--- config.mk ---
export PLATFORM = asap7
export DESIGN_NAME = sp_sram_param
export DESIGN_NICKNAME = d
export VERILOG_FILES = /design/src/rtl/sp_sram_param.sv
export SDC_FILE = /design/constraint.sdc
export NUM_CORES = 1
export LEC_CHECK = 0
export ABC_AREA = 1
export BUFFER_PORTS_ARGS = -buffer_cell BUFx2_ASAP7_75t_R
export CORE_MARGIN = 0.75
export CORE_UTILIZATION = 64
export CORNER = TC
export CTS_BUF_LIST = BUFx4_ASAP7_75t_R
export CTS_CLUSTER_DIAMETER = 15
export CTS_CLUSTER_SIZE = 25
export DETAILED_ROUTE_END_ITERATION = 12
export GPL_TIMING_DRIVEN = 1
export HOLD_SLACK_MARGIN = 3.0
export PLACE_DENSITY = 0.84
export SETUP_SLACK_MARGIN = 5.0
export SLEW_MARGIN = 5
export SYNTH_ARGS = -nofsm -noshare
export SYNTH_HDL_FRONTEND = slang
export SYNTH_SLANG_ARGS = --single-unit
--- constraint.sdc ---
# times in ps, capacitances in fF
create_clock -name iClk12M -period 260 [get_ports iClk12M]
set_input_delay 26 -clock iClk12M [delete_from_list [all_inputs] [get_ports iClk12M]]
set_output_delay 26 -clock iClk12M [all_outputs]
set_load 1 [all_outputs]
--- src/rtl/sp_sram_param.sv ---
// Single-port SRAM with registered read, out-of-range flagging and a power-up clear sweep.
// Define SPSRAM_INIT_CLEAR_EN to zero every word after reset; without it the block is ready one cycle after reset.
module sp_sram_param #(
  parameter int DATA_W = 16,
  parameter int DEPTH  = 10,
  parameter int ADDR_W = 4
) (
  input  logic              iClk12M,
  input  logic              iRst,
  input  logic              iCsnRam,
  input  logic              iWrnRam,
  input  logic [ADDR_W-1:0] iAddrRam,
  input  logic [DATA_W-1:0] iWtDtRam,
  output logic [DATA_W-1:0] oRdDtRam,
  output logic              oRdVld,
  output logic              oAddrErr,
  output logic              oInitDone
);

  // state | meaning
  // Init  | clearing memory (or waiting one cycle), accesses ignored
  // Ready | serving reads and writes until reset
  typedef enum logic {Init, Ready} state_t;

  // One extra bit so DEPTH == 2**ADDR_W compares correctly.
  localparam logic [ADDR_W:0] DepthL = (ADDR_W+1)'(DEPTH);

  state_t            state;
  logic [DATA_W-1:0] mem [DEPTH];
  logic              inRange;
  logic              access;

  assign inRange = ({1'b0, iAddrRam} < DepthL);
  assign access  = (state == Ready) && !iCsnRam;

`ifdef SPSRAM_INIT_CLEAR_EN
  localparam logic [ADDR_W-1:0] LastAddr = ADDR_W'(DEPTH-1);
  logic [ADDR_W-1:0] clrCnt;
`endif

  // Memory array carries no reset; the sweep is the only way it gets cleared.
  always_ff @(posedge iClk12M) begin
`ifdef SPSRAM_INIT_CLEAR_EN
    if (!iRst && state == Init)
      mem[clrCnt] <= '0;
    else
`endif
    if (access && !iWrnRam && inRange)
      mem[iAddrRam] <= iWtDtRam;
  end

  always_ff @(posedge iClk12M or posedge iRst) begin
    if (iRst) begin
      state     <= Init;
      oRdDtRam  <= '0;
      oRdVld    <= 1'b0;
      oAddrErr  <= 1'b0;
      oInitDone <= 1'b0;
`ifdef SPSRAM_INIT_CLEAR_EN
      clrCnt    <= '0;
`endif
    end else begin
      oRdVld   <= 1'b0;
      oAddrErr <= 1'b0;
      case (state)
        Init: begin
`ifdef SPSRAM_INIT_CLEAR_EN
          if (clrCnt == LastAddr) begin
            state     <= Ready;
            oInitDone <= 1'b1;
          end else begin
            clrCnt <= clrCnt + 1'b1;
          end
`else
          state     <= Ready;
          oInitDone <= 1'b1;
`endif
        end
        Ready: begin
          if (!iCsnRam) begin
            if (!inRange) begin
              oAddrErr <= 1'b1;
              if (iWrnRam) begin
                oRdDtRam <= '0;
                oRdVld   <= 1'b1;
              end
            end else if (iWrnRam) begin
              oRdDtRam <= mem[iAddrRam];
              oRdVld   <= 1'b1;
            end
          end
        end
        default: state <= Init;
      endcase
    end
  end

endmodule

After elaboration in Yosys (flattened, before gate mapping). Memories as Yosys holds them, arrays and structs flattened. Cells that the tools add are included.

Register bits after elaboration: 20. Bits in latches: 0. RAM bits: 160. ROM bits: 0. Input port bits: 24. Output and inout port bits: 19. Logic and storage cells: 25. Memories kept: 1.

Add/subtract/negate cells: 0. Multiply operators: 0. Divide/modulo/power cells: 0. $lt $le $gt $ge: 1. Equal/unequal tests: 0. Shift operators: 0. Muxes and demuxes: 11. Bitwise gates (word level): 1. Reduce and logical (&&, ||, !) cells: 6.

Memory list: mem (depth 10, width 16, rd ports 1, clocked after Yosys merged registers in 0, wr ports 1, line 29) `logic [DATA_W-1:0] mem [DEPTH];`.

Operator list (number): $mux W16 (3); $mux W1 (8); $lt A4 B4 Y1 const B (1); $logic_and A1 B1 Y1 (3); $reduce_and A3 Y1 (1); $logic_not A1 Y1 (2); $not A1 Y1 (1).

Depth between registers and ports, before layout. Gate-level depths: netlist (run 1).

Word-level depth: 6. Gate-level depth with buffers: 10. Gate-level depth less buffers: 6.

Worst setup path after synthesis (run 1). Ideal clock, no wire load.

Kind: reg2reg. Start: register state. End: memory mem[8][10]. Setup time: 20.3 ps. Arrival time: 225.9 ps. Data required time: 239.7 ps. Setup slack: 13.8 ps. Stages on the path, launching flop included: 9. Path buffers: 3. Period minus slack after synthesis: 246.2 ps. Path through: DFFASRHQNx1 > OR3x1 > OR3x1 > BUFx3 > INVx3 > BUFx12f > BUFx12f > AOI21x1 > NOR2x2.

Cells in the longest elaborated chain, start to end: 5.

RTL lines: from (decl) (line 28) `state_t state;`; from (signal assigned) (line 54) `state <= Init;`; from (signal assigned) (line 75) `state <= Ready;`; from (signal assigned) (line 93) `default: state <= Init;`; $logic_and A1 B1 Y1 (line 34) `assign access = (state == Ready) && !iCsnRam;`; $logic_and A1 B1 Y1 (2 in a row) (line 48) `if (access && !iWrnRam && inRange)`; $mux W1 (line 48); $mux W1 (implied by the code) (line 49) `mem[iAddrRam] <= iWtDtRam;`; to (decl) (line 29).

Every way passes these cells.

Final worst setup path (run 1).
Start: register state. End: memory mem[4][3].

The elaborated chain is that of the path after synthesis.

==> impl_metrics.toml, run 1 <==
[finish]
layout-drive-gt1-share = 0.181
insertedDiodeCount = 0
nets = 1359
multiInputGateArea_um2 = 94.7
register_area_um2 = 54.2
final_cells = 1466
fill_cells = 1219
fin_area_um2 = 179
area_growth_pct = 5.90

[cts]
clkLatencyLatePin_ps = 79
clock_path_buffers = 2
htree_num_levels = 4
clkTransAtPathRegs_ps = 33
numCtsBuffers = 17
cts.sinks = 180
clk_root_buffer_cell = "BUFx4"
cts_tree = "built"

[critical_path]
max_stage_delay_ps = 64
criticalPathCategory = "reg -> reg"
r2r_cells = 5
crit_chain = "OR3x1 -> OR3x2 -> BUFx24 -> NOR3x1 -> NOR2x2"
cp-start-kind = "register"
cp.arrival_ps = 344
cp_top_family = "simple AND/OR/NAND/NOR gates"
reg2reg_slack_ps = -10
worstReg2RegStart = "state$_DFF_PP0_"
worstPathMaxFanout = 48
critPathCaptureType = "register"
required_ps = 334
crit_buf_inv = 1
cp-startpoint = "state$_DFF_PP0_"
rr_endpoint = "mem[4][3]$_DFFE_PP_"
slowest_stage = "DFFASRHQNx1"

[sta]
setup_violations = 11
fin_crit_sh = 1.04
setup_tns_ps = -42.4
rsz0062_at_grt = "yes"
max_freq_ghz = 3.71
tightest_slew_ps = 165
drv_slew = 0
final_hold_viol_count = 0
finalClockSkew_ps = 4.71
slew_headroom = 0.484
fin_ws_ps = -9.80
period_needed_ps = 270

[power_and_ir_drop]
power.density_nw_per_um2 = 11800
internal_power_mw = 1.36
p_seq_frac = 0.510
p_clk_frac = 0.219
power_leakage_nw = 138
total_power_mw = 2.11
p_comb_frac = 0.271
p_sw_mw = 0.746
vdd_ir_drop_max_v = 0.00539
p_sw_frac = 0.354

[synth]
netlist_area_um2 = 169
avgSynthCellArea_um2 = 0.131
synth-async-reset-ratio = 0.111
netlist_top_cells_area = "DFFHQNx1 28%, NOR3x1 17%, AOI21x1 13%, NOR2x1 13%, OAI21x1 5.5%"
seq_area_frac_synth = 0.321
synthTopCellsByCount = "250 x NOR2x1, 192 x AOI21x1, 187 x INVx1"
yosysUniqueCellTypes = 22
synth_seq_cells = 180
synth_area_leader_cell = "DFFHQNx1"
synth_cells = 1293
ys.flop_type = "DFFHQNx1"
yosysTopAreaCellShare = 0.276
yosysWarnings = 1
yosysMostFrequentCell = "NOR2x1"

[worst_hold_path]
min_to = "oAddrErr$_DFF_PP0_"
min_path_cells = 4
min_from = "iAddrRam[3]"
hold_class = "in -> reg"

[global_route]
grtUsageTotal = 0.120
grt_pass1_vias = 9631
gr-total-overflow = 0
grt_pass1_wl_um = 4860
grt_max_degree = 65

[detailed_routing]
routed_wirelength_um = 3090
via_per_inst = 7.16
m3WireLength_um = 1560
ant_nets = 0
first_pass_iters = 3
wl_m4_um = 358
drt_iter0_markers = 138
avgRoutedWirePerCell_um = 2.11
m2Wirelength_um = 1150
vias = 10500
drc = 0

[floorplan]
start_util = 0.655
pin_count = 43
die-area_um2 = 315
die_w_um = 17.8
core_area_um2 = 258
die_h_um = 17.8
rows = 59

[outcome]
violations = "setup timing"
outcome = "finished, violations left"

[placement]
place_hpwl_um = 2040
io_buffers = 42
place_area_um2 = 172
place_inst = 1406
place_congestion = 0.554

[job]
cap_violations = 0
registers in the layout, indices dropped and copies added (netlist names):
register	cells
mem	160
oRdDtRam	16
oAddrErr	1
oInitDone	1
oRdVld	1
state	1
layout by cell type, fill, tap and decap left out, types with 3 or more instances in the layout:
master / synthesis / routed
AOI21x1: 192 / 192
BUFx10: 0 / 8
BUFx12f: 12 / 3
BUFx2: 46 / 65
BUFx24: 0 / 3
BUFx3: 32 / 15
BUFx4: 7 / 20
BUFx6f: 5 / 24
DFFASRHQNx1: 20 / 20
DFFHQNx1: 160 / 160
INVx1: 187 / 185
INVx2: 5 / 5
INVx3: 2 / 8
INVx4: 0 / 5
NAND2x1: 23 / 23
NOR2x1: 250 / 250
NOR2x2: 40 / 40
NOR3x1: 176 / 168
NOR3x2: 0 / 8
OA21x2: 33 / 33
OAI21x1: 80 / 80
OR3x1: 5 / 3
TIEHIx1: 1 / 21
power groups by stage:
stage	registers, mW	clock network [mW]	logic (mW)
6_report	1.08	0.462	0.571
5_1_grt	1.08	0.485	0.605
4_1_cts	1.08	0.461	0.569
3_5_place_dp	1.11	0	0.561
3_3_place_gp	1.11	0	0.552
2_1_floorplan	1.10	0	0.503
worst reg2reg max path, stage by stage, from the launching register on:
cell         delay (ps)
DFFASRHQNx1          64
OR3x1                42
OR3x2                47
BUFx24               39
NOR3x1               59
NOR2x2               17
stage by stage:
step / setup WS (ps) / util / hold WS, ps
floorplan: 13.8 / - / 36.1
global placement: 10.2 / 0.665 / 55.9
detailed placement: 7.51 / 0.665 / 56.5
CTS: 7.05 / 0.685 / 6.93
global route: -11.7 / 0.694 / 6.57
finish: -9.80 / 0.694 / 10.2
worst max-delay path by stage:
stage	to	slack (ps)	depth (start not counted)
2_1_floorplan	mem[8][10]$_DFFE_PP_	14	8
3_3_place_gp	mem[2][13]$_DFFE_PP_	10	6
3_5_place_dp	mem[4][7]$_DFFE_PP_	8	5
4_1_cts	mem[9][10]$_DFFE_PP_	7	6
5_1_grt	mem[4][4]$_DFFE_PP_	-12	5
6_report	mem[4][3]$_DFFE_PP_	-10	5
final cells by class:
cell class                      instances  share of cell area
Multi-Input combinational cell        801               0.529
Sequential cell                       180               0.303
Timing Repair Buffer                  120              0.0766
Inverter                              194              0.0486
Tap cell                              118              0.0192
Clock buffer                           20              0.0114
Clock inverter                         12             0.00684
Tie cell                               21             0.00513
timing repair:
| item | in CTS | in global routing |
|---|---|---|
| setup endpoints to repair | 10 | 74 |
| pin swaps | 0 | 5 |
| cloned | 0 | 2 |
| hold buffers | 24 | 0 |
| endpoints found under the hold margin | 181 | 0 |
| gates resized for setup | 2 | 17 |
| setup buffers | 0 | 2 |
cells by family (layout without fill, tap and decap cells):
logic type             count (synthesis)  count (layout)  synth area share
AND/OR/NAND/NOR                      496             496             0.346
flip-flops                           180             180             0.321
AO/OA/AOI/OAI                        305             305             0.208
buffers and inverters                311             346             0.125
other                                  1              21          0.000259
per-layer routing:
layer / GRT usage / share of wire
M2: 0.292 / 0.37
M3: 0.245 / 0.50
M4: 0.0277 / 0.12
M5: 0.0176 / 0.0084
M6: 0 / 0
M7: 0 / 0
(Power assumes the default switching activity.)
==> inputs of run 2 (changes only) <==
--- a/config.mk
+++ b/config.mk
@@ -5,10 +5,10 @@
 export SDC_FILE = /design/constraint.sdc
 export NUM_CORES = 1
 export LEC_CHECK = 0
-export ABC_AREA = 1
 export BUFFER_PORTS_ARGS = -buffer_cell BUFx2_ASAP7_75t_R
+export CAP_MARGIN = 25
 export CORE_MARGIN = 0.75
-export CORE_UTILIZATION = 64
+export CORE_UTILIZATION = 63
 export CORNER = TC
 export CTS_BUF_LIST = BUFx4_ASAP7_75t_R
 export CTS_CLUSTER_DIAMETER = 15
@@ -16,7 +16,7 @@
 export DETAILED_ROUTE_END_ITERATION = 12
 export GPL_TIMING_DRIVEN = 1
 export HOLD_SLACK_MARGIN = 3.0
-export PLACE_DENSITY = 0.84
+export PLACE_DENSITY = 0.83
 export SETUP_SLACK_MARGIN = 5.0
 export SLEW_MARGIN = 5
 export SYNTH_ARGS = -nofsm -noshare
==> impl_metrics.toml, run 2 <==
[outcome]
outcome = "finished, violations left"
violations = "setup timing"

[critical_path]
cp_top_family = "simple AND/OR/NAND/NOR gates"
critPathCaptureType = "register"
crit_chain = "OR4x1 -> OR4x2 -> BUFx6f -> NAND2x1 -> OA21x2"
slowest_stage = "DFFASRHQNx1"
criticalPathCategory = "reg -> reg"
worstPathMaxFanout = 6
max_stage_delay_ps = 70
required_ps = 326
cp-start-kind = "register"
crit_buf_inv = 1
cp.arrival_ps = 338

[detailed_routing]
drt_iter0_markers = 202
avgRoutedWirePerCell_um = 2.34
first_pass_iters = 4
vias = 8389
drc = 0
routed_wirelength_um = 2610
via_per_inst = 7.53
ant_nets = 0

[synth]
yosysTopAreaCellShare = 0.388
yosysWarnings = 1
synth_area_leader_cell = "DFFHQNx1"
netlist_area_um2 = 120
avgSynthCellArea_um2 = 0.137
ys.flop_type = "DFFHQNx1"
synthTopCellsByCount = "160 x DFFHQNx1, 153 x NAND2x1, 152 x OA21x2"
netlist_top_cells_area = "DFFHQNx1 39%, OA21x2 13%, NAND2x1 11%, DFFASRHQNx1 6.3%, OAI21x1 4.7%"
synth_seq_cells = 180
seq_area_frac_synth = 0.451
yosysUniqueCellTypes = 24
yosysMostFrequentCell = "DFFHQNx1"
synth-async-reset-ratio = 0.111
synth_cells = 878

[sta]
slew_headroom = 0.474
drv_slew = 0
final_hold_viol_count = 0
finalClockSkew_ps = 8.12
fin_crit_sh = 1.05
rsz0062_at_grt = "yes"
fin_ws_ps = -12.6
setup_violations = 119
hold_slack_ps = 9.21
period_needed_ps = 273
max_freq_ghz = 3.67
tightest_slew_ps = 168

[global_route]
grt_max_degree = 44
grt_pass1_wl_um = 3930
grtUsageTotal = 0.136
gr-total-overflow = 0
grt_pass1_vias = 7679

[finish]
layout_common_cells = "160 x DFFHQNx1, 152 x OA21x2, 103 x NAND2x1, 94 x BUFx2, 50 x NAND2x2"
layout-drive-gt1-share = 0.492
largest_reg_flops = 160
largest-register = "mem"
insertedDiodeCount = 0
nets = 1025
fill_cells = 862
reg_top3 = "mem x160, oRdDtRam x16"
final_cells = 1114
final_common_cell = "DFFHQNx1"
area_growth_pct = 15.3

[worst_hold_path]
hold_class = "in -> reg"

[cts]
clkTransAtPathRegs_ps = 28
cts_tree = "built"
clock_path_buffers = 2
cts.sinks = 180
htree_num_levels = 4
numCtsBuffers = 17
clkLatencyLatePin_ps = 81
clk_root_buffer_cell = "BUFx4"

[power_and_ir_drop]
vdd_ir_drop_max_v = 0.00555
total_power_mw = 2.01
power_leakage_nw = 128
power.density_nw_per_um2 = 14500

[placement]
place_congestion = 0.607
place_ws_ps = -12.3
io_buffers = 42
place_hpwl_um = 1750
place_inst = 1017

[floorplan]
core_area_um2 = 186
pin_count = 43
rows = 50
start_util = 0.648
die-area_um2 = 235
die_w_um = 15.3
die_h_um = 15.3

[job]
cap_violations = 0
## run 2: cell types whose count changed in the layout (fill, tap and decap cells not counted), sizes merged, moves of 38 or more
| cell | previous run | this run |
|---|---|---|
| INV | 205 | 62 |
| AOI21 | 192 | 8 |
| OR2 | 0 | 49 |
| NOR2 | 290 | 35 |
| NOR3 | 176 | 0 |
| OA21 | 33 | 152 |
| BUF | 140 | 178 |
| NAND2 | 23 | 153 |
## run 2: final cells by class
class	count	area [µm²]	share of cell area
Clock buffer	19	1.94	0.0140
Clock inverter	13	1.08	0.00777
Inverter	49	2.16	0.0155
Multi-Input combinational cell	573	60.4	0.435
Sequential cell	180	54.2	0.391
Tap cell	100	2.92	0.0210
Tie cell	21	0.919	0.00662
Timing Repair Buffer	159	15.1	0.109
## run 2: cells by family (layout without fill, tap and decap cells)
logic type | Yosys count | in the layout | synth area share
DFF | 180 | 180 | 0.451
AOI/OAI and AO/OA | 290 | 290 | 0.266
and+or+nand+nor | 283 | 283 | 0.210
other | 1 | 21 | 0.000363
buffers and inverters | 124 | 240 | 0.0732
## run 2: worst reg2reg max path, stage delays in order (launching register included)
cell and delay [ps]:
DFFASRHQNx1 70, OR4x1 55, OR4x2 66, BUFx6f 31, NAND2x1 15, OA21x2 23
## run 2: what timing repair did
| action | 4_1_cts | 5_1_grt |
|---|---|---|
| setup buffers | 3 | 3 |
| endpoints found under the hold margin | 166 | 32 |
| gates cloned | 3 | 7 |
| gates resized for setup | 41 | 57 |
| setup endpoints to repair | 113 | 143 |
| pin swaps | 14 | 6 |
| hold buffers | 44 | 5 |
## run 2: routing by layer
| metal | vias to the layer above | share of wire | wire length, µm | GRT usage |
|---|---|---|---|---|
| M7 | - | 0 | 0 | 0 |
| M6 | 0 | 0 | 0 | 0 |
| M5 | 0 | 0.017 | 44 | 0.0311 |
| M4 | 44 | 0.14 | 360 | 0.0419 |
| M3 | 588 | 0.51 | 1340 | 0.281 |
| M2 | 4578 | 0.33 | 863 | 0.308 |
| M1 | 3179 | - | - | - |
## run 2: through the flow
step / TNS [ps] / instance area (µm²) / util
4_1_cts: -391 / 135 / 0.725
6_report: -976 / 139 / 0.747
3_5_place_dp: -799 / 126 / 0.680
3_3_place_gp: -281 / 126 / 0.680
2_1_floorplan: -439 / 121 / -
5_1_grt: -1430 / 139 / 0.747
## run 2: path summary, 6_finish.rpt
path / start / end / slack, ps / cells after the start
setup / recovery: state$_DFF_PP0_ / mem[9][5]$_DFFE_PP_ / -13 / 5
hold / removal: iWtDtRam[4] / mem[6][4]$_DFFE_PP_ / 9 / 4
setup reg to reg: state$_DFF_PP0_ / mem[9][5]$_DFFE_PP_ / -13 / 5
hold reg to reg: mem[8][3]$_DFFE_PP_ / mem[8][3]$_DFFE_PP_ / 64 / 2
max in group asynchronous: iRst / oRdDtRam[10]$_DFFE_PP0P_ / 205 / 4
min in group asynchronous: iRst / oRdVld$_DFF_PP0_ / 17 / 4
## run 2: power by group
group / switching, mW / internal (mW) / leakage (nW) / total [mW]
combinational: 0.189 / 0.278 / 85.7 / 0.467
sequential: 0.104 / 0.994 / 38.8 / 1.10
clock: 0.290 / 0.153 / 3.50 / 0.444
==> inputs of run 3 (changes only) <==
--- a/config.mk
+++ b/config.mk
@@ -18,7 +18,9 @@
 export HOLD_SLACK_MARGIN = 3.0
 export PLACE_DENSITY = 0.83
 export SETUP_SLACK_MARGIN = 5.0
+export SKIP_CTS_REPAIR_TIMING = 1
 export SLEW_MARGIN = 5
 export SYNTH_ARGS = -nofsm -noshare
 export SYNTH_HDL_FRONTEND = slang
 export SYNTH_SLANG_ARGS = --single-unit
+export TNS_END_PERCENT = 1
==> impl_metrics.toml, run 3 (synthesis results as in run 2) <==
[critical_path]
cp_top_family = "simple AND/OR/NAND/NOR gates"
criticalPathCategory = "reg -> reg"
required_ps = 328
cp-start-kind = "register"
rr_endpoint = "mem[2][11]$_DFFE_PP_"
crit_chain = "BUFx3 -> OR4x1 -> OR4x2 -> BUFx6f -> NAND2x1 -> OA21x2"
slowest_stage = "DFFASRHQNx1"
r2r_cells = 6
reg2reg_slack_ps = -6
worstPathMaxFanout = 16
cp_num_cells = 6
cp.arrival_ps = 334
worstReg2RegStart = "state$_DFF_PP0_"
max_stage_delay_ps = 69
critPathCaptureType = "register"
crit_buf_inv = 2

[finish]
insertedDiodeCount = 0
reg_top3 = "mem x160, oRdDtRam x16"
final_cells = 1090
final_common_cell = "DFFHQNx1"
layout-drive-gt1-share = 0.438
area_growth_pct = 10.9
largest-register = "mem"
layout_common_cells = "160 x DFFHQNx1, 152 x OA21x2, 144 x NAND2x1, 83 x BUFx2"
nets = 1002
fill_cells = 877
largest_reg_flops = 160
fin_area_um2 = 134

[detailed_routing]
vias = 8287
drc = 0
ant_nets = 0
first_pass_iters = 4
avgRoutedWirePerCell_um = 2.28
drt_iter0_markers = 167
routed_wirelength_um = 2480
via_per_inst = 7.60

[outcome]
violations = "setup timing"
outcome = "finished, violations left"

[cts]
htree_num_levels = 4
clk_root_buffer_cell = "BUFx4"
clock_path_buffers = 2
cts.sinks = 180
cts_tree = "built"
numCtsBuffers = 17
clkTransAtPathRegs_ps = 28
clkLatencyLatePin_ps = 80

[sta]
max_freq_ghz = 3.76
tightest_slew_ps = 170
finalClockSkew_ps = 5.87
rsz0062_at_grt = "yes"
fin_ws_ps = -5.76
drv_slew = 0
final_hold_viol_count = 0
slew_headroom = 0.470
setup_tns_ps = -97.2
period_needed_ps = 266
setup_violations = 43
fin_crit_sh = 1.02

[global_route]
grtUsageTotal = 0.127
grt_pass1_vias = 7309
gr-total-overflow = 0
grt_pass1_wl_um = 3710
grt_max_degree = 53

[floorplan]
die-area_um2 = 235
core_area_um2 = 186
rows = 50
die_w_um = 15.3
pin_count = 43
die_h_um = 15.3
start_util = 0.648

[placement]
place_hpwl_um = 1720
place_congestion = 0.598
place_ws_ps = -10.3
place_inst = 1015
place_area_um2 = 126
io_buffers = 42

[worst_hold_path]
min_from = "iWtDtRam[4]"
min_to = "mem[6][4]$_DFFE_PP_"
hold_class = "in -> reg"
min_path_cells = 4

[power_and_ir_drop]
power_leakage_nw = 118
vdd_ir_drop_max_v = 0.00519
total_power_mw = 1.98
power.density_nw_per_um2 = 14800

[job]
cap_violations = 0
[run 3: cell types whose count changed in the layout (fill, tap and decap cells not counted), moves of 2 or more]
cell,delta
INVx6,+2
BUFx3,+6
INVx5,-4
NAND2x2,-41
BUFx4f,-2
NAND2x1,+41
BUFx2,-11
BUFx6f,-15
[run 3: stage by stage]
step	util	hold WS [ps]
2_1_floorplan	-	44.7
3_3_place_gp	0.680	64.7
3_5_place_dp	0.680	64.8
4_1_cts	0.697	-20.3
5_1_grt	0.718	3.58
6_report	0.718	7.01
[run 3: worst max path at each step]
stage,start,endpoint,slack [ps]
floorplan,state$_DFF_PP0_,mem[4][10]$_DFFE_PP_,-6
global placement,state$_DFF_PP0_,mem[0][7]$_DFFE_PP_,-5
detailed placement,state$_DFF_PP0_,mem[0][0]$_DFFE_PP_,-10
CTS,state$_DFF_PP0_,mem[0][0]$_DFFE_PP_,-12
global route,state$_DFF_PP0_,mem[2][14]$_DFFE_PP_,-11
finish,state$_DFF_PP0_,mem[2][11]$_DFFE_PP_,-6
[run 3: tightest hold or removal path: stages]
cell	delay, ps
BUFx2	15
BUFx2	19
OR3x1	26
OA21x2	17
[run 3: final cells by class]
| type | instances | area (µm²) | area share |
|---|---|---|---|
| multi-input combinational | 573 | 58.0 | 0.434 |
| sequential | 180 | 54.2 | 0.406 |
| timing repair buffer | 136 | 12.2 | 0.0912 |
| tap | 100 | 2.92 | 0.0218 |
| inverter | 49 | 2.16 | 0.0162 |
| clock buffer | 18 | 1.84 | 0.0138 |
| clock inverter | 13 | 1.30 | 0.00972 |
| tie | 21 | 0.919 | 0.00688 |
[run 3: report_power, final]
group	total (mW)	leakage (nW)	internal, mW	switching, mW
Clock	0.441	3.39	0.147	0.294
Sequential	1.09	38.8	0.994	0.0957
Combinational	0.449	75.4	0.264	0.184
[run 3: layer usage]
layer,GRT usage,routed length (µm)
M2,0.305,903
M3,0.254,1230
M4,0.0357,308
M5,0.0279,36
M6,0,0
M7,0,0
